Note: the PDK is modified. The flow below ran on ASAP7 with modified .lib files, in which the cells' delays, pin capacitances and power were randomly rescaled. The results are therefore not those of the original ASAP7. The other PDK files (.lef, .gds, wire RC) are unchanged.

--- config.mk ---
export PLATFORM = asap7
export DESIGN_NAME = dsp_code_bus_target
export DESIGN_NICKNAME = d
export VERILOG_FILES = /design/src/rtl/dsp_bus_pkg.sv /design/src/rtl/dsp_code_dpram.sv /design/src/rtl/dsp_code_bus_target.sv
export SDC_FILE = /design/constraint.sdc
export NUM_CORES = 1
export LEC_CHECK = 0
export BUFFER_PORTS_ARGS = -buffer_cell BUFx2_ASAP7_75t_R
export CAP_MARGIN = 20
export CELL_PAD_IN_SITES_DETAIL_PLACEMENT = 0
export CELL_PAD_IN_SITES_GLOBAL_PLACEMENT = 1
export CORE_MARGIN = 3
export CORE_UTILIZATION = 51
export CORNER = TC
export CTS_CLUSTER_SIZE = 20
export DETAILED_ROUTE_END_ITERATION = 8
export PLACE_DENSITY_LB_ADDON = 0.1
export SLEW_MARGIN = 15
export SYNTH_ARGS = -nofsm -noshare
export SYNTH_HDL_FRONTEND = slang
export SYNTH_SLANG_ARGS = --single-unit
export TC_NLDM_LIB_FILES = /design/modified/asap7sc7p5t_AO_RVT_TT_nldm_211120.lib /design/modified/asap7sc7p5t_INVBUF_RVT_TT_nldm_220122.lib /design/modified/asap7sc7p5t_OA_RVT_TT_nldm_211120.lib /design/modified/asap7sc7p5t_SIMPLE_RVT_TT_nldm_211120.lib /design/modified/asap7sc7p5t_SEQ_RVT_TT_nldm_220123.lib
--- constraint.sdc ---
# times in ps, capacitances in fF
create_clock -name ck -period 410 [get_ports ck]
set_input_delay 20.5 -clock ck [delete_from_list [all_inputs] [get_ports ck]]
set_output_delay 20.5 -clock ck [all_outputs]
set_load 2 [all_outputs]
--- src/rtl/dsp_bus_pkg.sv ---
// Shared definitions for the DSP code-bus target.
// Contents: address window bases, control register bit positions, the bus
// FSM state type and the opcode word field layout used by the sequencer.
package dsp_bus_pkg;

    // iomem_addr[31:24] values selecting each window
    localparam logic [7:0] CODE_BASE = 8'h60;
    localparam logic [7:0] CTRL_BASE = 8'h62;

    // Control register bit positions
    localparam int CTRL_RUN      = 0;
    localparam int CTRL_AUDIO_WR = 1;

    typedef enum logic [1:0] {
        IDLE   = 2'd0,
        ACCESS = 2'd1,
        ACK    = 2'd2
    } state_t;

    // Opcode word layout: opcode[31:25] offset[24:20] chan[19:16] gain[15:0]
    localparam int OP_GAIN_LSB   = 0;
    localparam int OP_GAIN_W     = 16;
    localparam int OP_CHAN_LSB   = 16;
    localparam int OP_CHAN_W     = 4;
    localparam int OP_OFFSET_LSB = 20;
    localparam int OP_OFFSET_W   = 5;
    localparam int OP_OPCODE_LSB = 25;
    localparam int OP_OPCODE_W   = 7;

    function automatic logic [OP_OPCODE_W-1:0] op_opcode(input logic [31:0] word);
        return word[OP_OPCODE_LSB +: OP_OPCODE_W];
    endfunction

endpackage

--- src/rtl/dsp_code_dpram.sv ---
// Code/coefficient RAM: one byte-enabled write port and two registered read
// ports (bus readback and sequencer fetch). Reads return the word held before
// a same-edge write. Storage is split into four byte-lane arrays so each lane
// has its own write enable.
// Ports:
//   clk, srst        clock, synchronous active-high reset (sequencer output only)
//   we_i, be_i       write enable, byte-lane enables
//   waddr_i, wdata_i write word address and data
//   bus_addr_i       bus read address  -> bus_rdata_o (registered, 0 if BUS_RD_EN=0)
//   seq_addr_i       sequencer address -> seq_rdata_o (registered)
module dsp_code_dpram #(
    parameter int AW        = 5,
    parameter bit BUS_RD_EN = 1'b1
) (
    input  logic          clk,
    input  logic          srst,
    input  logic          we_i,
    input  logic [3:0]    be_i,
    input  logic [AW-1:0] waddr_i,
    input  logic [31:0]   wdata_i,
    input  logic [AW-1:0] bus_addr_i,
    output logic [31:0]   bus_rdata_o,
    input  logic [AW-1:0] seq_addr_i,
    output logic [31:0]   seq_rdata_o
);
    localparam int DEPTH = 1 << AW;

    genvar gi;
    generate
        for (gi = 0; gi < 4; gi++) begin : g_lane
            logic [7:0] mem [DEPTH];
            logic [7:0] seq_q;

            always_ff @(posedge clk) begin
                if (we_i && be_i[gi]) begin
                    mem[waddr_i] <= wdata_i[8*gi +: 8];
                end
                if (srst) begin
                    seq_q <= 8'h00;
                end else begin
                    seq_q <= mem[seq_addr_i];
                end
            end
            assign seq_rdata_o[8*gi +: 8] = seq_q;

            if (BUS_RD_EN) begin : g_bus
                logic [7:0] bus_q;
                always_ff @(posedge clk) begin
                    bus_q <= mem[bus_addr_i];
                end
                assign bus_rdata_o[8*gi +: 8] = bus_q;
            end else begin : g_nobus
                logic unused_bus_addr;
                assign unused_bus_addr = ^bus_addr_i;
                assign bus_rdata_o[8*gi +: 8] = 8'h00;
            end
        end
    endgenerate

endmodule

--- src/rtl/dsp_code_bus_target.sv ---
// iomem target for the DSP block: code RAM window (CODE_BASE) and control
// register window (CTRL_BASE). Each decoded access gets one registered
// one-cycle iomem_ready; the FSM then waits in ACK for valid to drop so a
// held request is never acknowledged twice.
// Optional feature macro: DSP_CODE_READBACK_EN. When defined, bus reads return
// RAM/ctrl contents; otherwise reads are acknowledged but return 0 and the bus
// read port of the RAM is not built.
// Ports:
//   ck, rst                       clock, synchronous active-high reset
//   iomem_valid/ready/wstrb/addr/wdata/rdata   initiator bus (wstrb==0 is a read)
//   code_addr, code_data          sequencer fetch port, 1-cycle registered
//   ctrl                          control register (bit0 run, bit1 audio writes)
module dsp_code_bus_target #(
    parameter int         CODE_AW   = 5,
    parameter logic [7:0] CODE_BASE = dsp_bus_pkg::CODE_BASE,
    parameter logic [7:0] CTRL_BASE = dsp_bus_pkg::CTRL_BASE
) (
    input  logic               ck,
    input  logic               rst,
    input  logic               iomem_valid,
    output logic               iomem_ready,
    input  logic [3:0]         iomem_wstrb,
    input  logic [31:0]        iomem_addr,
    input  logic [31:0]        iomem_wdata,
    output logic [31:0]        iomem_rdata,
    input  logic [CODE_AW-1:0] code_addr,
    output logic [31:0]        code_data,
    output logic [7:0]         ctrl
);
    import dsp_bus_pkg::*;

`ifdef DSP_CODE_READBACK_EN
    localparam bit READBACK = 1'b1;
`else
    localparam bit READBACK = 1'b0;
`endif

    state_t               state_q, state_d;
    logic                 ready_q, ready_d;
    logic                 latch_en;
    logic [CODE_AW-1:0]   widx_q;
    logic [31:0]          wdata_q;
    logic [3:0]           wstrb_q;
    logic                 is_ctrl_q;
    logic                 oor_q;
    logic [7:0]           ctrl_q;
    logic [31:0]          bus_rdata;

    logic code_hit, ctrl_hit, hit, oor;
    logic ram_we, ctrl_we;
    logic unused_addr_bits;

    assign code_hit = (iomem_addr[31:24] == CODE_BASE);
    assign ctrl_hit = (iomem_addr[31:24] == CTRL_BASE);
    assign hit      = iomem_valid && (code_hit || ctrl_hit);
    // Code-window address bits above the RAM depth must be zero
    assign oor      = (iomem_addr[23:CODE_AW+2] != '0);
    assign unused_addr_bits = ^iomem_addr[1:0];

    always_comb begin
        state_d  = state_q;
        ready_d  = 1'b0;
        latch_en = 1'b0;
        case (state_q)
            IDLE: begin
                if (hit) begin
                    latch_en = 1'b1;
                    state_d  = ACCESS;
                end
            end
            ACCESS: begin
                ready_d = 1'b1;
                state_d = ACK;
            end
            ACK: begin
                if (!iomem_valid) begin
                    state_d = IDLE;
                end
            end
            default: state_d = IDLE;
        endcase
    end

    // Writes commit on the edge that leaves ACCESS; reset on that edge drops them.
    assign ram_we  = (state_q == ACCESS) && !is_ctrl_q && !oor_q && !rst;
    assign ctrl_we = (state_q == ACCESS) && is_ctrl_q && wstrb_q[0];

    always_ff @(posedge ck) begin
        if (rst) begin
            state_q   <= IDLE;
            ready_q   <= 1'b0;
            ctrl_q    <= 8'h00;
            widx_q    <= '0;
            wdata_q   <= 32'h0;
            wstrb_q   <= 4'h0;
            is_ctrl_q <= 1'b0;
            oor_q     <= 1'b0;
        end else begin
            state_q <= state_d;
            ready_q <= ready_d;
            if (latch_en) begin
                widx_q    <= iomem_addr[CODE_AW+1:2];
                wdata_q   <= iomem_wdata;
                wstrb_q   <= iomem_wstrb;
                is_ctrl_q <= ctrl_hit;
                oor_q     <= code_hit && oor;
            end
            if (ctrl_we) begin
                ctrl_q <= wdata_q[7:0];
            end
        end
    end

    dsp_code_dpram #(
        .AW        (CODE_AW),
        .BUS_RD_EN (READBACK)
    ) u_ram (
        .clk         (ck),
        .srst        (rst),
        .we_i        (ram_we),
        .be_i        (wstrb_q),
        .waddr_i     (widx_q),
        .wdata_i     (wdata_q),
        .bus_addr_i  (widx_q),
        .bus_rdata_o (bus_rdata),
        .seq_addr_i  (code_addr),
        .seq_rdata_o (code_data)
    );

    // Read data is formed from registered state and only shown with ready.
    // The RAM bus port registers mem[widx_q] on the same edge ready rises.
    always_comb begin
        iomem_rdata = 32'h0;
        if (READBACK && ready_q && (wstrb_q == 4'h0)) begin
            if (is_ctrl_q) begin
                iomem_rdata = {24'h0, ctrl_q};
            end else if (!oor_q) begin
                iomem_rdata = bus_rdata;
            end
        end
    end

    assign iomem_ready = ready_q;
    assign ctrl        = ctrl_q;

endmodule

--- asap7_excerpts/config.mk ---
# Excerpt of asap7/config.mk
# The design's config.mk overrides what is set with ?=.
export DONT_USE_CELLS          = *x1p*_ASAP7* *xp*_ASAP7*
export DONT_USE_CELLS          += SDF* ICG*
export PLACE_DENSITY ?= 0.60
export MIN_ROUTING_LAYER       ?= M2
export MIN_CLK_ROUTING_LAYER   ?= M4
export MAX_ROUTING_LAYER       ?= M7
--- asap7_excerpts/tech.lef ---
# Excerpt of asap7/lef/asap7_tech_1x_201209.lef
LAYER M1
  TYPE ROUTING ;
  DIRECTION VERTICAL ;
  PITCH 0.036 ;
  WIDTH 0.018 ;
END M1
LAYER M2
  TYPE ROUTING ;
  DIRECTION HORIZONTAL ;
  WIDTH 0.018 ;
  PITCH 0.045 0.036 ;
END M2
LAYER M3
  TYPE ROUTING ;
  DIRECTION VERTICAL ;
  PITCH 0.036 ;
  WIDTH 0.018 ;
END M3
LAYER M4
  TYPE ROUTING ;
  DIRECTION HORIZONTAL ;
  PITCH 0.048 ;
  WIDTH 0.024 ;
END M4
LAYER M5
  TYPE ROUTING ;
  DIRECTION VERTICAL ;
  PITCH 0.048 ;
  WIDTH 0.024 ;
END M5
LAYER M6
  TYPE ROUTING ;
  DIRECTION HORIZONTAL ;
  PITCH 0.064 ;
  WIDTH 0.032 ;
END M6
LAYER M7
  TYPE ROUTING ;
  DIRECTION VERTICAL ;
  PITCH 0.064 ;
  WIDTH 0.032 ;
  TYPE ROUTING ;
  DIRECTION VERTICAL ;
END M7
# Excerpt of asap7/lef/asap7sc7p5t_28_R_1x_220121a.lef
SITE asap7sc7p5t
  CLASS CORE ;
  SIZE 0.054 BY 0.270 ;
END asap7sc7p5t
--- asap7_excerpts/setRC.tcl ---
# Excerpt of asap7/setRC.tcl
# Resistance in kohm and capacitance in fF, per um of wire. Final timing uses extracted values instead.
set_layer_rc -layer M2 -resistance 4.62311E-02 -capacitance 1.84542E-01
set_layer_rc -layer M3 -resistance 3.63251E-02 -capacitance 1.53955E-01
set_layer_rc -layer M4 -resistance 2.03083E-02 -capacitance 1.89434E-01
set_layer_rc -layer M5 -resistance 1.93005E-02 -capacitance 1.71593E-01
set_layer_rc -layer M6 -resistance 1.18619E-02 -capacitance 1.76146E-01
set_layer_rc -layer M7 -resistance 1.25311E-02 -capacitance 1.47030E-01
set_wire_rc -signal -resistance 3.23151E-02 -capacitance 1.73323E-01
set_wire_rc -clock -resistance 5.13971E-02 -capacitance 1.44549E-01
--- asap7_excerpts/modified/cells.lib ---
/* modified .lib (not the original values) */
/* An excerpt, not the whole library; the values are the modified ones that the flow read. It holds,
   for a selection of cell families, the type with the most total area after synthesis of run 1. It
   also covers part of the worst setup path after layout of run 1. Delay tables are given for some
   arcs of that path, cut to the rows and columns near its slews and loads. Further tables are
   examples, with their first few index points only. Units and nominal conditions, the same in each
   file, are given once. Everything else is left out. */
/* /design/modified/asap7sc7p5t_AO_RVT_TT_nldm_211120.lib (modified) */
library (asap7sc7p5t_AO_RVT_TT_nldm_211120) {
  delay_model : table_lookup;
  capacitive_load_unit (1,ff);
  leakage_power_unit : "1pW";
  time_unit : "1ps";
  voltage_unit : "1V";
  nom_voltage : 0.7;
  lu_table_template (delay_template_7x7_x1) {
    variable_1 : input_net_transition;
    variable_2 : total_output_net_capacitance;
  }
  power_lut_template (power_template_7x7_x1) {
    variable_1 : input_transition_time;
    variable_2 : total_output_net_capacitance;
  }
  cell (AOI21x1_ASAP7_75t_R) {
    area : 0.11664;
    leakage_power () {
      value : 159.968;
    }
    pin (Y) {
      direction : output;
      function : "(!A1 * !B) + (!A2 * !B)";
      max_capacitance : 23.04;
      timing () {
        related_pin : "A1";
        timing_sense : negative_unate;
        timing_type : combinational;
        cell_rise (delay_template_7x7_x1) {
          index_1 ("5, 10, 20");
          index_2 ("0.36, 0.72");
          values ( \
            "10.6912, 12.6906", \
            "12.3231, 14.3035", \
            "14.758, 17.1421" \
          );
        }
      }
      internal_power () {
        related_pin : "B";
        when : "(!A1 * !A2)";
        rise_power (power_template_7x7_x1) {
          index_1 ("5, 10");
          index_2 ("0.36, 0.72");
          values ( \
            "0.400778, 0.407014", \
            "0.391701, 0.399457" \
          );
        }
      }
    }
    pin (A1) {
      direction : input;
      capacitance : 1.16815;
    }
    pin (A2) {
      direction : input;
      capacitance : 1.01145;
    }
    pin (B) {
      direction : input;
      capacitance : 1.19109;
    }
  }
}
/* /design/modified/asap7sc7p5t_INVBUF_RVT_TT_nldm_220122.lib (modified) */
library (asap7sc7p5t_INVBUF_RVT_TT_nldm_211120) {
  lu_table_template (delay_template_7x7_x1) {
    variable_1 : input_net_transition;
    variable_2 : total_output_net_capacitance;
  }
  cell (BUFx2_ASAP7_75t_R) {
    area : 0.0729;
    leakage_power () {
      value : 135.062;
    }
    pin (Y) {
      direction : output;
      function : "A";
      max_capacitance : 92.16;
    }
    pin (A) {
      direction : input;
      capacitance : 0.416738;
    }
  }
  cell (BUFx6f_ASAP7_75t_R) {
    area : 0.1458;
    pin (Y) {
      direction : output;
      function : "A";
      max_capacitance : 184.32;
      timing () {
        related_pin : "A";
        timing_sense : positive_unate;
        timing_type : combinational;
        cell_fall (delay_template_7x7_x1) {
          index_1 ("40, 80, 160, 320");
          index_2 ("23.04, 46.08");
          values ( \
            "49.9243, 65.7822", \
            "60.8968, 76.86", \
            "76.0698, 92.1262", \
            "97.1282, 113.667" \
          );
        }
      }
    }
    pin (A) {
      direction : input;
      capacitance : 0.938239;
    }
  }
  cell (INVx1_ASAP7_75t_R) {
    area : 0.04374;
    leakage_power () {
      value : 48.0893;
    }
    pin (Y) {
      direction : output;
      function : "!A";
      max_capacitance : 46.08;
      timing () {
        related_pin : "A";
        timing_sense : negative_unate;
        timing_type : combinational;
        cell_rise (delay_template_7x7_x1) {
          index_1 ("5, 10, 20");
          index_2 ("0.72, 1.44");
          values ( \
            "7.25251, 10.3333", \
            "9.13433, 12.1967", \
            "12.1729, 16.032" \
          );
        }
      }
    }
    pin (A) {
      direction : input;
      capacitance : 0.43395;
    }
  }
}
/* /design/modified/asap7sc7p5t_OA_RVT_TT_nldm_211120.lib (modified) */
library (asap7sc7p5t_OA_RVT_TT_nldm_211120) {
  lu_table_template (delay_template_7x7_x1) {
    variable_1 : input_net_transition;
    variable_2 : total_output_net_capacitance;
  }
  cell (OA211x2_ASAP7_75t_R) {
    area : 0.11664;
    leakage_power () {
      value : 258.267;
    }
    pin (Y) {
      direction : output;
      function : "(A1 * B * C) + (A2 * B * C)";
      max_capacitance : 92.16;
    }
    pin (A1) {
      direction : input;
      capacitance : 0.458806;
    }
    pin (A2) {
      direction : input;
      capacitance : 0.485894;
    }
    pin (B) {
      direction : input;
      capacitance : 0.370183;
    }
    pin (C) {
      direction : input;
      capacitance : 0.380187;
    }
  }
  cell (OA21x2_ASAP7_75t_R) {
    area : 0.10206;
    pin (Y) {
      direction : output;
      function : "(A1 * B) + (A2 * B)";
      max_capacitance : 92.16;
      timing () {
        related_pin : "A2";
        timing_sense : positive_unate;
        timing_type : combinational;
        cell_rise (delay_template_7x7_x1) {
          index_1 ("40, 80, 160");
          index_2 ("1.44, 2.88");
          values ( \
            "43.2502, 48.5869", \
            "53.2811, 58.6584", \
            "66.7376, 72.414" \
          );
        }
      }
    }
    pin (A1) {
      direction : input;
      capacitance : 0.521403;
    }
    pin (A2) {
      direction : input;
      capacitance : 0.549798;
    }
    pin (B) {
      direction : input;
      capacitance : 0.538295;
    }
  }
}
/* /design/modified/asap7sc7p5t_SIMPLE_RVT_TT_nldm_211120.lib (modified) */
library (asap7sc7p5t_SIMPLE_RVT_TT_nldm_211120) {
  lu_table_template (delay_template_7x7_x1) {
    variable_1 : input_net_transition;
    variable_2 : total_output_net_capacitance;
  }
  power_lut_template (power_template_7x7_x1) {
    variable_1 : input_transition_time;
    variable_2 : total_output_net_capacitance;
  }
  cell (AND2x2_ASAP7_75t_R) {
    area : 0.08748;
    leakage_power () {
      value : 155.777;
    }
    pin (Y) {
      direction : output;
      function : "(A * B)";
      max_capacitance : 92.16;
    }
    pin (A) {
      direction : input;
      capacitance : 0.492993;
    }
    pin (B) {
      direction : input;
      capacitance : 0.536848;
    }
  }
  cell (AND5x1_ASAP7_75t_R) {
    area : 0.11664;
    pin (Y) {
      direction : output;
      function : "(A * B * C * D * E)";
      max_capacitance : 368.64;
      timing () {
        related_pin : "E";
        timing_sense : positive_unate;
        timing_type : combinational;
        cell_fall (delay_template_7x7_x1) {
          index_1 ("20, 40, 80");
          index_2 ("11.52, 23.04, 46.08");
          values ( \
            "60.2037, 95.4382, 165.702", \
            "66.7635, 101.982, 172.23", \
            "77.3496, 112.594, 182.849" \
          );
        }
      }
    }
    pin (A) {
      direction : input;
      capacitance : 0.525763;
    }
    pin (B) {
      direction : input;
      capacitance : 0.477015;
    }
    pin (C) {
      direction : input;
      capacitance : 0.476069;
    }
    pin (D) {
      direction : input;
      capacitance : 0.477536;
    }
    pin (E) {
      direction : input;
      capacitance : 0.515124;
    }
  }
  cell (NAND2x1_ASAP7_75t_R) {
    area : 0.08748;
    leakage_power () {
      value : 187.945;
    }
    pin (Y) {
      direction : output;
      function : "(!A) + (!B)";
      max_capacitance : 46.08;
      timing () {
        related_pin : "B";
        timing_sense : negative_unate;
        timing_type : combinational;
        cell_rise (delay_template_7x7_x1) {
          index_1 ("40, 80");
          index_2 ("5.76, 11.52");
          values ( \
            "51.8521, 80.1062", \
            "69.2943, 98.4422" \
          );
        }
      }
      internal_power () {
        related_pin : "B";
        rise_power (power_template_7x7_x1) {
          index_1 ("5, 10, 20");
          index_2 ("0.72, 1.44, 2.88");
          values ( \
            "0.162872, 0.169351, 0.174598", \
            "0.156464, 0.16154, 0.167412", \
            "0.150126, 0.153988, 0.159839" \
          );
        }
      }
    }
    pin (A) {
      direction : input;
      capacitance : 1.03969;
    }
    pin (B) {
      direction : input;
      capacitance : 1.03985;
    }
  }
  cell (NOR2x1_ASAP7_75t_R) {
    area : 0.08748;
    leakage_power () {
      value : 163.305;
    }
    pin (Y) {
      direction : output;
      function : "(!A * !B)";
      max_capacitance : 46.08;
      timing () {
        related_pin : "A";
        timing_sense : negative_unate;
        timing_type : combinational;
        cell_fall (delay_template_7x7_x1) {
          index_1 ("40, 80");
          index_2 ("1.44, 2.88, 5.76");
          values ( \
            "23.7491, 30.3102, 40.8074", \
            "31.7612, 40.8223, 54.8996" \
          );
        }
      }
    }
    pin (A) {
      direction : input;
      capacitance : 0.851156;
    }
    pin (B) {
      direction : input;
      capacitance : 0.864603;
    }
  }
  cell (OR2x2_ASAP7_75t_R) {
    area : 0.08748;
    leakage_power () {
      value : 298.87;
    }
    pin (Y) {
      direction : output;
      function : "(A) + (B)";
      max_capacitance : 92.16;
      timing () {
        related_pin : "A";
        timing_sense : positive_unate;
        timing_type : combinational;
        cell_rise (delay_template_7x7_x1) {
          index_1 ("5, 10, 20");
          index_2 ("1.44, 2.88");
          values ( \
            "19.6246, 23.203", \
            "21.4958, 25.0911", \
            "25.0675, 28.6164" \
          );
        }
      }
    }
    pin (A) {
      direction : input;
      capacitance : 0.506717;
    }
    pin (B) {
      direction : input;
      capacitance : 0.520764;
    }
  }
  cell (TIELOx1_ASAP7_75t_R) {
    area : 0.04374;
    leakage_power () {
      value : 2.1026;
    }
    pin (L) {
      direction : output;
      function : "0";
    }
  }
}
/* /design/modified/asap7sc7p5t_SEQ_RVT_TT_nldm_220123.lib (modified) */
library (asap7sc7p5t_SEQ_RVT_TT_nldm_220123) {
  lu_table_template (delay_template_7x7) {
    variable_1 : input_net_transition;
    variable_2 : total_output_net_capacitance;
  }
  power_lut_template (passive_power_template_7x1) {
    variable_1 : input_transition_time;
  }
  cell (DFFHQNx1_ASAP7_75t_R) {
    area : 0.2916;
    leakage_power () {
      value : 314.74;
    }
    pin (QN) {
      direction : output;
      function : "IQN";
      max_capacitance : 46.08;
      timing () {
        related_pin : "CLK";
        timing_sense : non_unate;
        timing_type : rising_edge;
        cell_rise (delay_template_7x7) {
          index_1 ("10, 20");
          index_2 ("2.88, 5.76");
          values ( \
            "73.0991, 88.933", \
            "76.9771, 92.8123" \
          );
        }
      }
    }
    pin (CLK) {
      direction : input;
      capacitance : 0.441504;
      internal_power () {
        when : "(!D * !QN)";
        fall_power (passive_power_template_7x1) {
          index_1 ("5, 10, 20");
          values ( \
            "0.728773, 0.724414, 0.716923" \
          );
        }
      }
    }
    pin (D) {
      direction : input;
      capacitance : 0.519704;
    }
    ff (IQN,IQNN) {
      clocked_on : "CLK";
      next_state : "!D";
    }
  }
}
(results with the modified .lib)
# Yosys cells after proc, flatten, opt, wreduce, memory -nomap -nowiden
# Memories as Yosys holds them, arrays and structs flattened. A register that Yosys moved wholly into a read port is not among the register bits.
# Index checks and enable logic that the tools add are counted.
dict set report op_classes {
  n_reduce_logical 18
  eq_ne 6
  mux 14
}
# cell n
set op_table {}
lappend op_table {{$reduce_bool 17->1} 1}
lappend op_table {{$eq 8x7->1 const B} 2}
lappend op_table {{$logic_and 1x1->1} 11}
lappend op_table {{$mux 1} 11}
lappend op_table {{$pmux 2 s3} 1}
lappend op_table {{$mux 2} 2}
lappend op_table {{$ne 2x2->1 const B} 2}
lappend op_table {{$logic_not 1->1} 3}
lappend op_table {{$eq 2x1->1 const B} 1}
lappend op_table {{$eq 2x2->1 const B} 1}
lappend op_table {{$logic_not 2->1} 1}
lappend op_table {{$reduce_and 2->1} 1}
lappend op_table {{$logic_or 1x1->1} 1}
dict set report totals {
  ramBits 1024
  elab_cells 50
  reg_bits 54
  n_memories 4
  output_inout_bits 73
}
# memory depth word_bits read_ports rd_clocked_by_memory_dff write_ports line_no
set memory_table {}
lappend memory_table {{u_ram.g_lane[0].mem} 32 8 1 1 1 dsp_code_dpram.sv:31} ;# logic [7:0] mem [DEPTH];
lappend memory_table {{u_ram.g_lane[1].mem} 32 8 1 1 1 dsp_code_dpram.sv:31}
lappend memory_table {{u_ram.g_lane[2].mem} 32 8 1 1 1 dsp_code_dpram.sv:31}
lappend memory_table {{u_ram.g_lane[3].mem} 32 8 1 1 1 dsp_code_dpram.sv:31}

# Longest topological paths before layout
# Gate-level depths: netlist of run 1.
dict set report depth {
  depth_word 7
  depth_mapped 10
  depth_no_buf 5
}

# Hierarchy
# From an unflattened synthesis of run 1, not the netlist that was laid out.
dict set report hier_totals {
  cells_unflattened 5968
  area_unflattened_um2 761.324
}
# module seq_area_each_um2 n_inst area_each_um2 cells_each
set by_module_without_submodules {}
lappend by_module_without_submodules {dsp_code_dpram 307.930 1 719.990 5634}
lappend by_module_without_submodules {dsp_code_bus_target 15.746 1 41.334 334}

# Least setup slack after synthesis of run 1
# Ideal clock, no wire load.
dict set report synth_timing {
  path_kind {reg-to-reg}
  from {register widx_q[2]}
  to {memory u_ram.g_lane[2].mem[1][6]}
  stages_incl_launch_ff 8
  t_arrival_ps 340.2
  path_slack_ps 44.8
  path_buffers 2
  required_ps 385.0
  setup_ps 25.0
  cell_sequence {DFFHQNx1 > BUFx2 > AND3x1 > AND3x1 > BUFx2 > NAND2x1 > NAND2x1 > OA21x2}
}
# item line_no
set synth_rtl {}
lappend synth_rtl {{from (decl)} dsp_code_bus_target.sv:41} ;# logic [CODE_AW-1:0] widx_q;
lappend synth_rtl {{from (signal assigned)} dsp_code_bus_target.sv:102} ;# widx_q <= iomem_addr[CODE_AW+1:2];
lappend synth_rtl {{to (decl)} dsp_code_dpram.sv:31}
# Straight into the memory's write port.

# Final worst setup path of run 1
dict set report layout_timing {
  from {register state_q[0]}
  to {memory u_ram.g_lane[0].mem[17][6]}
}
dict set report layout_via {
  elab_chain_cells 7
}
# item line_no
set layout_rtl {}
lappend layout_rtl {{from (decl)} dsp_code_bus_target.sv:38} ;# state_t state_q, state_d;
lappend layout_rtl {{from (signal assigned)} dsp_code_bus_target.sv:99} ;# state_q <= state_d;
lappend layout_rtl {{$eq 2x1->1} dsp_code_bus_target.sv:85} ;# assign ram_we = (state_q == ACCESS) && !is_ctrl_q && !oor_q && !rst;
lappend layout_rtl {{$logic_and 1x1->1 (3 in a row)} dsp_code_bus_target.sv:85}
lappend layout_rtl {{$logic_and 1x1->1} dsp_code_dpram.sv:35} ;# if (we_i && be_i[gi]) begin
lappend layout_rtl {{$mux 1} dsp_code_dpram.sv:35}
lappend layout_rtl {{$mux 1 (not written as such)} dsp_code_dpram.sv:36} ;# mem[waddr_i] <= wdata_i[8*gi +: 8];
lappend layout_rtl {{to (decl)} dsp_code_dpram.sv:31}
# No other way between the ends.

# Use of the excerpt's cells after synthesis of run 1
# lib_cell n area_um2
set synth_cell_usage {}
lappend synth_cell_usage {DFFHQNx1 1110 323.676}
lappend synth_cell_usage {AOI21x1 727 84.797}
lappend synth_cell_usage {NAND2x1 740 64.735}
lappend synth_cell_usage {OA211x2 340 39.658}
lappend synth_cell_usage {BUFx2 532 38.783}
lappend synth_cell_usage {AND2x2 424 37.092}
lappend synth_cell_usage {OA21x2 327 33.374}
lappend synth_cell_usage {OR2x2 226 19.770}
lappend synth_cell_usage {INVx1 330 14.434}
lappend synth_cell_usage {NOR2x1 80 6.998}
lappend synth_cell_usage {BUFx6f 18 2.624}
lappend synth_cell_usage {AND5x1 4 0.467}
lappend synth_cell_usage {TIELOx1 1 0.044}
lappend synth_cell_usage {{types not in the excerpt (22)} 1085 109.365}
lappend synth_cell_usage {{all cells} 5944 775.816}

# Worst setup path after layout of run 1, arc by arc
# Extracted parasitics: loads include the wires, and delays are computed at the effective capacitance, not at the whole load.
dict set report layout_path_start {
  path_kind {reg-to-reg}
  launch_clk_at_ps 128.1
}
# lib_cell pins edges wire_delay_in_ps in_slew_ps output_load_fF arc_delay_ps
set layout_arcs {}
lappend layout_arcs {DFFHQNx1 {CLK -> QN} {rise -> rise} 0.0 18.2 5.21 88.9}
lappend layout_arcs {NOR2x1 {A -> Y} {rise -> fall} 0.3 69.1 2.31 34.6}
lappend layout_arcs {AND5x1 {E -> Y} {fall -> fall} 0.1 36.5 11.53 60.1}
lappend layout_arcs {BUFx6f {A -> Y} {fall -> fall} 9.9 90.2 28.53 60.9}
lappend layout_arcs {NAND2x1 {B -> Y} {fall -> rise} 13.4 67.3 8.72 78.3}
lappend layout_arcs {OA21x2 {A2 -> Y} {rise -> rise} 0.2 124.6 0.56 57.4}
dict set report layout_capture {
  t_arrival_ps 532.2
  required_ps 516.4
  path_slack_ps -15.8
}

(results with the modified .lib)
==> results by group, run 1 <==
Worst setup path
  • Crit path from: state_q[0]
  • WP data required: just over 500 ps
  • Worst r2r path cells: 5
  • R2R Setup Slk: -16 ps
  • Reg2reg start: state_q[0]
  • Crit path to: u_ram.g_lane[0].mem[17][6]
  • Worst flop-to-flop path endpoint: u_ram.g_lane[0].mem[17][6]
  • Setup crit end kind: flip-flop
  • Nature of the critical path startpoint: flip-flop
  • Crit-path max FO: 36
  • Setup CP Type: reg2reg
  • Worst EP arrival: 532 ps

Timing
  • RSZ-0062 raised after global routing: yes
  • Fin crit share: 104%
  • Relative slew slack: between 20% and 30%
  • Crit path time final: between 400 and 500 ps
  • Final hold viol count: 0
  • Fmax: 2350 MHz
  • Max Slew Vio Count: 0
  • Final Setup Violations: 3
  • Actual slew at the worst max-slew pin: 254 ps
  • Setup TNS: -33.0 ps
  • Setup slack after layout: -15.8 ps
  • Worst Skew: 11.7 ps

CTS
  • Num CTS Buffers: 74
  • Clock-pin slew on the worst setup and hold paths: ~18 ps
  • Clk sink count: 1110
  • Skew-Pair Late Insertion Delay: approximately 130 ps
  • H-tree Lvls: 3
  • CTS tree: built
  • Clock Root Buffer: BUFx8
  • Longest Clk Path Bufs: 3

Finish
  • Antenna cell count: 0
  • Share of cells above drive strength 1: 35.7%
  • Finished Layout Cells: 6470
  • Area delta synth->final: 6.42%
  • Leading cell type in the layout, fill and taps excluded: DFFHQNx1
  • Commonest non-fill, non-tap cells in the layout: 1102 x DFFHQNx1, 738 x NAND2x1, 727 x AOI21x1, 424 x AND2x2, 396 x AND3x1
  • Final #Nets: 6131
  • Multi-input gate area: 385 sq um
  • Post-route cell area: 826 sq um
  • Register area: 324 sq um
  • Fill count: 7833

Synthesis
  • Post-synth top area cell: DFFHQNx1
  • Library cells used by synthesis: 35
  • Ranking of synthesized cells by area: DFFHQNx1 42%, AOI21x1 11%, NAND2x1 8.3%, OA211x2 5.1%, BUFx2 5.0%
  • Ys flop type: DFFHQNx1
  • Yosys top cell area share: 41.7%
  • #FFs+latches synth: about 1100
  • Mapped cell area: around 780 sq um
  • Seq/Total Area, Yosys: 41.7%
  • Number of synthesis warnings: 1
  • Gate Count Post-Synth: between 5000 and 6000
  • Asr flop ratio synth: 0%
  • Synth Area per Inst: between 0.1 and 0.15 sq um

Floorplan
  • Horiz. Die Dim: 45.0 um
  • IO Count: 149
  • Core Footprint: 1500 sq um
  • Die ar.: 2030 sq um
  • Row count: 143
  • Initial Util: 51.6%
  • Height of the die: 45.0 um

Place
  • DP HPWL: approximately 14000 um
  • DP Cell Count: 6150
  • GPL Wtd Cong: ~0.60
  • Placed cell area: 782 sq um
  • PortBufs: 114

Job
  • Max Cap Viol: 0

GRT
  • First-pass GRT wire length: 28600 um
  • Vias in the first global route: 45800
  • Global Route Usage Sum: 11.4%
  • Grt ovf: 0
  • Pin count of the biggest net entering global routing: 63

Worst hold path
  • Worst hold path class: in2reg
  • Min-Delay Path Depth: 6

Run status
  • Status: complete, but fails checks
  • Violated checks: negative setup slack

Routing
  • Post-route ant nets: 0
  • M2 WL: 8220 um
  • M4 routed wirelength: 2020 um
  • Initial drt markers: around 1200
  • M3 routed WL: between 9000 and 10000 um
  • DR WL/cell: 3.06 um
  • WL final: about 20000 um
  • Vias: approximately 53000
  • DRC viols: 0
  • Drt first pass iters: 6
  • Average vias per placed instance: ~8.2

Power and ir drop
  • Power per cell area: 9240 nW/um^2
  • Leak Pwr: between 1 and 1.5 uW
  • Maximum vdd ir drop: between 5 and 6 mV
[worst min path at each step]
| stage | end | slack [ps] | startpoint |
|---|---|---|---|
| global route | wdata_q[7] | 6 | iomem_wdata[7] |
| global placement | state_q[1] | 58 | rst |
| finish | state_q[0] | 18 | iomem_addr[28] |
| detailed placement | state_q[1] | 60 | rst |
| CTS | u_ram.g_lane[2].seq_q[4] | 4 | code_addr[4] |
| floorplan | state_q[1] | 51 | rst |
[cells by family after synthesis]
| group | count (synthesis) | synth area share (%) |
|---|---|---|
| other cells | 1 | 0.00564 |
| compound gates | 1810 | 26.6 |
| simple gates | 2027 | 23.0 |
| flops | 1110 | 41.7 |
| buf+inv | 996 | 8.71 |
[cells in the mapped netlist, types with 7 or more instances]
master    count
AND2x2      424
BUFx3        93
BUFx12f       7
OAI21x1     167
OA211x2     340
AOI22x1       8
INVx1       330
DFFHQNx1   1110
OR2x2       226
AO21x1      142
BUFx2       532
BUFx6f       18
OR3x1       100
OA21x2      327
AND4x1        7
AOI21x1     727
BUFx4f       11
AND3x1      396
NOR2x1       80
AO33x2       29
OR5x1         8
AO222x2      28
OR4x1        41
NAND2x1     740
AO221x1      32
[stage by stage]
| stage | hold WS (ps) | util [%] | power [uW] | worst slack (ps) |
|---|---|---|---|---|
| final | 18.3 | 54.9 | 7630 | -15.8 |
| after global routing | 5.60 | 54.9 | 7750 | -19.6 |
| after CTS | 4.49 | 54.9 | 7640 | 2.09 |
| after detailed placement | 59.7 | 52.0 | 4740 | 2.34 |
| after global placement | 57.8 | 52.0 | 4740 | 8.80 |
| after floorplan | 51.5 | - | 4660 | 44.8 |
[repair_timing]
action | CTS | global route
setup buffers | 0 | 0
endpoints found under the setup margin | 0 | 14
endpoints found under the hold margin | 49 | 0
gates resized for setup | 0 | 4
hold buffers | 187 | 0
[cell type report]
cell class	instances	share of cell area (%)
Clock buffer	87	3.13
Tap cell	358	1.26
Tie cell	32	0.170
Inverter	333	1.79
Clock inverter	46	0.456
Sequential cell	1110	39.2
Multi-Input combinational cell	3837	46.6
Timing Repair Buffer	667	7.38
[critical path, stage by stage (launching register included)]
cell and delay (ps):
DFFHQNx1 89, NOR2x1 35, AND5x1 60, BUFx6f 61, NAND2x1 78, OA21x2 57
[sequential cells by signal, indices dropped and copies added, names as in the netlist]
signal and count:
wdata_q 32, ctrl 8, state_q 2, u_ram.g_lane.seq_q 32
widx_q 5, oor_q 1, wstrb_q 4, is_ctrl_q 1
iomem_ready 1, u_ram.g_lane.mem 1024
[report_power, final]
part | leakage (uW) | switching, uW | internal [uW]
clock | 0.0430 | 1110 | 1900
combinational | 0.766 | 236 | 296
sequential | 0.328 | 18.4 | 4080
total | 1.14 | 1360 | 6270
[routing by layer]
metal	up-vias	global-route usage [%]	part of all wire, %
M1	20100	-	-
M2	30200	28.6	42
M3	2641	22.2	46
M4	205	3.24	10
M5	0	1.42	1.8
M6	0	0	0
M7	-	0	0
No activity file was read; power rests on OpenSTA's default activity.
==> run 2: changes to the inputs <==
Settings changed: CELL_PAD_IN_SITES_DETAIL_PLACEMENT 0 to 1.
(results with the modified .lib)
==> run 2 against run 1 <==
The flow now finishes without violations. Wire length up 4.7%. Global-route usage rose by 0.54 points. Fmax is 3.9% higher. Sequential share of layout area barely moved. Via count grew 1.7%. Setup slack better by 16 ps. Clock skew grew 1.8 ps. Die area unchanged. Count of clock-buffer cells in the layout down 4. Utilization about the same. Largest cell class unchanged.
==> results by group, run 2 (synthesized netlist as in run 1, its figures left out) <==
Run status
  • Status: completed

Timing
  • Setup TNS: 0 ps (+33.0 ps)
  • Hold WS: 10.3 ps (-8.06 ps)
  • Max Slew Vio Count: 0 (unchanged)
  • Fmax: 2440 MHz (+3.9%)
  • Crit path time final: 410 ps (-15.8 ps)
  • Worst Skew: 13.5 ps (+1.80 ps)
  • Fin crit share: 100% (-3.9 points)
  • Actual slew at the worst max-slew pin: 254 ps (+0.950 ps)
  • Final hold viol count: 0 (unchanged)
  • RSZ-0062 raised after global routing: no
  • Relative slew slack: 20.5% (-0.30 points)
  • Final Setup Violations: 0 (-3)
  • Setup slack after layout: 0.0768 ps (+15.8 ps)

Routing
  • Drt first pass iters: 4 (-2)
  • Vias: 54100 (+1.7%)
  • Initial drt markers: 1140 (-8.1%)
  • Post-route ant nets: 0 (unchanged)
  • WL final: 20700 um (+4.7%)
  • Average vias per placed instance: 8.36 (+1.7%)
  • DR WL/cell: 3.20 um (+4.7%)
  • DRC viols: 0 (unchanged)

Finish
  • Largest registers: u_ram.g_lane.mem: 1024 flops, u_ram.g_lane.seq_q: 32 flops, wdata_q: 32 flops
  • Leading cell type in the layout, fill and taps excluded: DFFHQNx1
  • Antenna cell count: 0 (unchanged)
  • Commonest non-fill, non-tap cells in the layout: 1101 x DFFHQNx1, 734 x NAND2x1, 727 x AOI21x1, 424 x AND2x2, 396 x AND3x1
  • Largest register FFs: 1024 (unchanged)
  • Share of cells above drive strength 1: 35.7% (+0.082 points)
  • Area delta synth->final: 6.47% (about the same)
  • Finished Layout Cells: 6470 (unchanged)
  • Final #Nets: 6131 (unchanged)
  • Top reg by flops: u_ram.g_lane.mem

Worst setup path
  • Setup crit end kind: flip-flop
  • Worst flop-to-flop path endpoint: wdata_q[4]
  • WP data required: 518 ps (+2 ps)
  • Nature of the critical path startpoint: flip-flop
  • Setup CP Type: reg2reg
  • Reg2reg start: state_q[1]
  • Worst r2r path cells: 8 (+3)
  • Crit-path max FO: 49 (+36%)
  • Worst EP arrival: 518 ps (-14 ps)
  • R2R Setup Slk: 0.08 ps (+16 ps)

CTS
  • Num CTS Buffers: 75 (+1.4%)
  • Clk sink count: 1110 (unchanged)
  • H-tree Lvls: 3 (unchanged)
  • Skew-Pair Late Insertion Delay: 132 ps (+2 ps)
  • Clock Root Buffer: BUFx8
  • Longest Clk Path Bufs: 3 (unchanged)
  • Clock-pin slew on the worst setup and hold paths: 22 ps (+3 ps)
  • CTS tree: built
  • Total setup buffers inserted after CTS: 0 (unchanged)

Power and ir drop
  • Leak Pwr: 1.14 uW (+0.11%)
  • Power per cell area: 9220 nW/um^2 (-0.19%)
  • Maximum vdd ir drop: 5.28 mV (+5.2%)

Floorplan
  • Initial Util: 51.6% (unchanged)
  • IO Count: 149 (unchanged)
  • Row count: 143 (unchanged)
  • Horiz. Die Dim: 45.0 um (unchanged)
  • Die ar.: 2030 sq um (unchanged)
  • Height of the die: 45.0 um (unchanged)
  • Core Footprint: 1500 sq um (unchanged)

Place
  • PortBufs: 114 (unchanged)
  • Dpl ws: 2.12 ps (-0.228 ps)
  • DP HPWL: 14500 um (+4.1%)
  • GPL Wtd Cong: 0.595 (unchanged)
  • DP Cell Count: 6150 (unchanged)

GRT
  • Pin count of the biggest net entering global routing: 63 (unchanged)
  • First-pass GRT wire length: 30100 um (+5.2%)
  • Vias in the first global route: 49000 (+7.0%)
  • Grt ovf: 0 (unchanged)
  • Global Route Usage Sum: 11.9% (+0.54 points)

Worst hold path
  • Hold EP: u_ram.g_lane[2].seq_q[4]
  • Worst hold path class: in2reg
  • Worst Min Path Start: code_addr[4]
  • Min-Delay Path Depth: 4 (-2)

Job
  • Max Cap Viol: 0 (unchanged)
## run 2: cell types whose count changed in the layout (fill, tap and decap cells not counted), moves of 3 or more
cell,delta
INVx3,+5
NAND2x2,+4
BUFx6f,-3
BUFx2,-4
NAND2x1,-4
## run 2: power by group
part | total, uW | internal (uW) | switching [uW] | leakage, uW
registers | 4090 | 4080 | 18.5 | 0.328
logic | 536 | 296 | 239 | 0.768
clock network | 2990 | 1870 | 1120 | 0.0429
## run 2: through the flow
| stage | utilization (%) | power (uW) | cell area (sq um) |
|---|---|---|---|
| 3_3_place_gp | 52.0 | 4740 | 782 |
| 3_5_place_dp | 52.0 | 4740 | 782 |
| 6_report | 54.9 | 7620 | 826 |
| 5_1_grt | 54.9 | 7740 | 826 |
| 4_1_cts | 54.9 | 7630 | 825 |
| 2_1_floorplan | - | 4660 | 777 |
## run 2: layout make-up
cell class	count	area, sq um
clock inverters	51	4.18
well taps	358	10.4
inverters	333	14.8
fillers	10100	677
clock buffers	83	25.3
flip-flops and latches	1110	324
repair buffers	666	61.1
multi-input cells	3837	385
tie cells	32	1.40
## run 2: critical path: stages (launching register included)
cell and delay (ps):
DFFHQNx1 74, BUFx3 41, INVx1 12, OR5x1 42, OR4x1 52, BUFx12f 38
NAND2x1 30, OA211x2 49, BUFx2 25
## run 2: worst max-delay path by stage
stage	startpoint	endpoint	cells after the start
4_1_cts	state_q[0]	u_ram.g_lane[0].mem[21][6]	5
3_3_place_gp	state_q[0]	u_ram.g_lane[0].mem[17][6]	5
5_1_grt	state_q[1]	wdata_q[19]	8
3_5_place_dp	state_q[0]	u_ram.g_lane[0].mem[17][6]	5
2_1_floorplan	widx_q[2]	u_ram.g_lane[2].mem[1][6]	7
6_report	state_q[1]	wdata_q[4]	8
## run 2: timing repair
action                                  in CTS  in global routing
resized for setup                            1                 14
hold buffers                               186                  0
endpoints found under the setup margin       1                 22
hold endpoints to repair                    49                  0
## run 2: per-layer routing
layer  vias up  part of all wire (%)  wire length [um]  GRT usage [%]
M1       20100                     -                 -              -
M2       31100                    40              8300           28.8
M3        2589                    48              9930           24.3
M4         242                    10              2130           3.29
M5           6                   1.6               335           1.40
M6           2                0.0097                 2              0
M7           -                 0.034                 7              0
==> run 3: changes to the inputs <==
Settings changed: CELL_PAD_IN_SITES_DETAIL_PLACEMENT 1 to not set, CELL_PAD_IN_SITES_GLOBAL_PLACEMENT 1 to not set, CORE_UTILIZATION 51 to 54, PLACE_DENSITY set to 0.73, PLACE_DENSITY_LB_ADDON 0.1 to not set, REMOVE_ABC_BUFFERS set to 1.
(results with the modified .lib)
==> run 3 against run 2 <==
Sequential cell count is the same. Count of clock-buffer cells in the layout shrank 3. Clock power shrank 4%. Via count shrank 1.3%. Utilization grew 2.7 points. Critical endpoint is now u_ram.g_lane[0].mem[28][1]. Power shrank 1.6%. Global-route usage shrank 0.79 points.
==> results by group, run 3 (synthesized netlist as in run 1, its figures left out) <==
Run status
  • Status: completed

Power and ir drop
  • Internal: 6160 uW (-1.3%)
  • Leak Pwr: 1.12 uW (-1.4%)
  • Power per cell area: 9150 nW/um^2 (-0.75%)
  • Clk network pwr share: 38.3% (-0.9 points)
  • Comb power frac: 7.1% (about the same)
  • Sequential Power Share: 54.6% (+0.9 points)
  • Maximum vdd ir drop: 7.18 mV (+36%)
  • Net Switching: 1330 uW (-3.1%)
  • Sw Ratio: 17.8% (-0.28 points)

Finish
  • Share of cells above drive strength 1: 34.8% (-0.93 points)
  • Final #Nets: 6079 (-0.85%)
  • Largest registers: u_ram.g_lane.mem: 1024 flops, u_ram.g_lane.seq_q: 32 flops, wdata_q: 32 flops
  • Top reg by flops: u_ram.g_lane.mem
  • Commonest non-fill, non-tap cells in the layout: 1110 x DFFHQNx1, 740 x NAND2x1, 727 x AOI21x1, 424 x AND2x2, 396 x AND3x1
  • Antenna cell count: 0 (unchanged)
  • Leading cell type in the layout, fill and taps excluded: DFFHQNx1
  • Post-route cell area: 819 sq um (-0.87%)
  • Largest register FFs: 1024 (unchanged)
  • Area delta synth->final: 5.54%

Worst setup path
  • Reg2reg start: widx_q[0]
  • WP data required: 518 ps (about the same)
  • Setup CP Type: reg2reg
  • Crit path from: widx_q[0]
  • Setup crit end kind: flip-flop
  • Nature of the critical path startpoint: flip-flop
  • Worst r2r path cells: 6 (-2)
  • Worst EP arrival: 512 ps (-7 ps)
  • R2R Setup Slk: 6 ps (+6 ps)
  • Crit-path max FO: 15 (-69%)
  • Crit path to: u_ram.g_lane[0].mem[28][1]
  • Worst flop-to-flop path endpoint: u_ram.g_lane[0].mem[28][1]

Routing
  • Vias: 53400 (-1.3%)
  • DR WL/cell: 2.92 um (-8.6%)
  • Post-route ant nets: 0 (unchanged)
  • Drt first pass iters: 5 (+1)
  • DRC viols: 0 (unchanged)
  • WL final: 18700 um (-9.6%)
  • Initial drt markers: 1223 (+7.3%)
  • Average vias per placed instance: 8.34 (-0.21%)

Floorplan
  • Initial Util: 54.6% (+3.0 points)
  • Height of the die: 43.9 um (-2.4%)
  • Core Footprint: 1420 sq um (-5.5%)
  • Row count: 139 (-2.8%)
  • Die ar.: 1930 sq um (-4.8%)
  • IO Count: 149 (unchanged)
  • Horiz. Die Dim: 43.9 um (-2.4%)

Timing
  • Setup TNS: 0 ps (unchanged)
  • Final Setup Violations: 0 (unchanged)
  • Worst Skew: 13.2 ps (-0.275 ps)
  • Actual slew at the worst max-slew pin: 256 ps (+2.01 ps)
  • RSZ-0062 raised after global routing: no
  • Fin crit share: 98.5% (-1.5 points)
  • Relative slew slack: 19.8% (-0.63 points)
  • Fmax: 2480 MHz (+1.5%)
  • Max Slew Vio Count: 0 (unchanged)
  • Crit path time final: 404 ps (-6.08 ps)
  • Final hold viol count: 0 (unchanged)

CTS
  • Longest Clk Path Bufs: 3 (unchanged)
  • Num CTS Buffers: 72 (-4.0%)
  • Clock-pin slew on the worst setup and hold paths: 18 ps (-4 ps)
  • Skew-Pair Late Insertion Delay: 132 ps (about the same)
  • Clock Root Buffer: BUFx8
  • H-tree Lvls: 3 (unchanged)
  • CTS tree: built
  • Clk sink count: 1110 (unchanged)

GRT
  • Grt ovf: 0 (unchanged)
  • First-pass GRT wire length: 27500 um (-8.6%)
  • Global Route Usage Sum: 11.2% (-0.79 points)
  • Pin count of the biggest net entering global routing: 45 (-29%)
  • Vias in the first global route: 46400 (-5.2%)

Worst hold path
  • Worst hold path class: in2reg

Place
  • Placed cell area: 778 sq um (-0.58%)
  • DP HPWL: 13000 um (-10%)
  • PortBufs: 114 (unchanged)
  • GPL Wtd Cong: 0.599 (+0.71%)

Job
  • Max Cap Viol: 0 (unchanged)
-- run 3: changes by cell type in the layout (fill, tap and decap cells not counted), moves of 8 or more --
cell      previous run  this run
BUFx3              250       221
BUFx2              298       288
DFFHQNx1          1101      1110
DFFHQNx2             9         0
INVx3               15         7
-- run 3: cell type report --
class	count	area, sq um
fill	7096	602
clock buffer	80	24.3
tap	348	10.1
clock inverter	45	3.81
timing repair buffer	617	56.1
multi-input combinational	3837	385
inverter	333	14.8
sequential	1110	324
tie	32	1.40
-- run 3: power groups by stage --
stage	Sequential, uW	Combinational (uW)	Clock (uW)
after floorplan	4230	322	0
after CTS	4100	528	2870
after global placement	4240	497	0
after detailed placement	4240	498	0
final	4090	532	2870
after global routing	4090	549	2970
-- run 3: routing by layer --
metal	vias up	routed length, um	track usage (%)
M5	10	538	2.16
M6	0	11	0
M3	3384	8910	22.2
M7	-	0	0
M1	20000	-	-
M2	29700	6940	26.6
M4	335	2320	3.25
-- run 3: through the flow --
step / power, uW / util [%] / setup slack (ps) / std cells / hold WS (ps)
final: 7500 / 57.6 / 6.16 / 6402 / 12.8
after global routing: 7600 / 57.6 / 0.924 / 6402 / 6.13
after CTS: 7500 / 57.6 / 4.23 / 6401 / 2.25
after detailed placement: 4730 / 54.7 / 6.80 / 6100 / 64.8
after global placement: 4730 / 54.7 / 9.01 / 6100 / 64.1
after floorplan: 4560 / - / -271 / 5312 / 16.5
-- run 3: worst max-delay path: stages, from the launching register on --
cell      delay, ps
DFFHQNx1         95
INVx1            49
OR5x1            84
NOR2x1           32
BUFx3            48
NAND2x1          24
OA21x2           41
-- run 3: worst min-delay path by stage --
stage	startpoint	cells after the start	slack, ps	end
6_report	iomem_addr[31]	5	13	state_q[0]
3_3_place_gp	u_ram.g_lane[3].mem[16][2]	1	64	u_ram.g_lane[3].mem[16][2]
4_1_cts	iomem_addr[5]	5	2	widx_q[3]
2_1_floorplan	rst	1	17	state_q[1]
5_1_grt	iomem_addr[5]	5	6	widx_q[3]
3_5_place_dp	u_ram.g_lane[3].mem[14][7]	1	65	u_ram.g_lane[3].mem[14][7]
-- run 3: repair_timing --
| item | in CTS | in global routing |
|---|---|---|
| endpoints found under the setup margin | 0 | 17 |
| setup buffers | 0 | 1 |
| hold buffers | 176 | 0 |
| resized for setup | 0 | 1 |
| hold endpoints to repair | 53 | 0 |
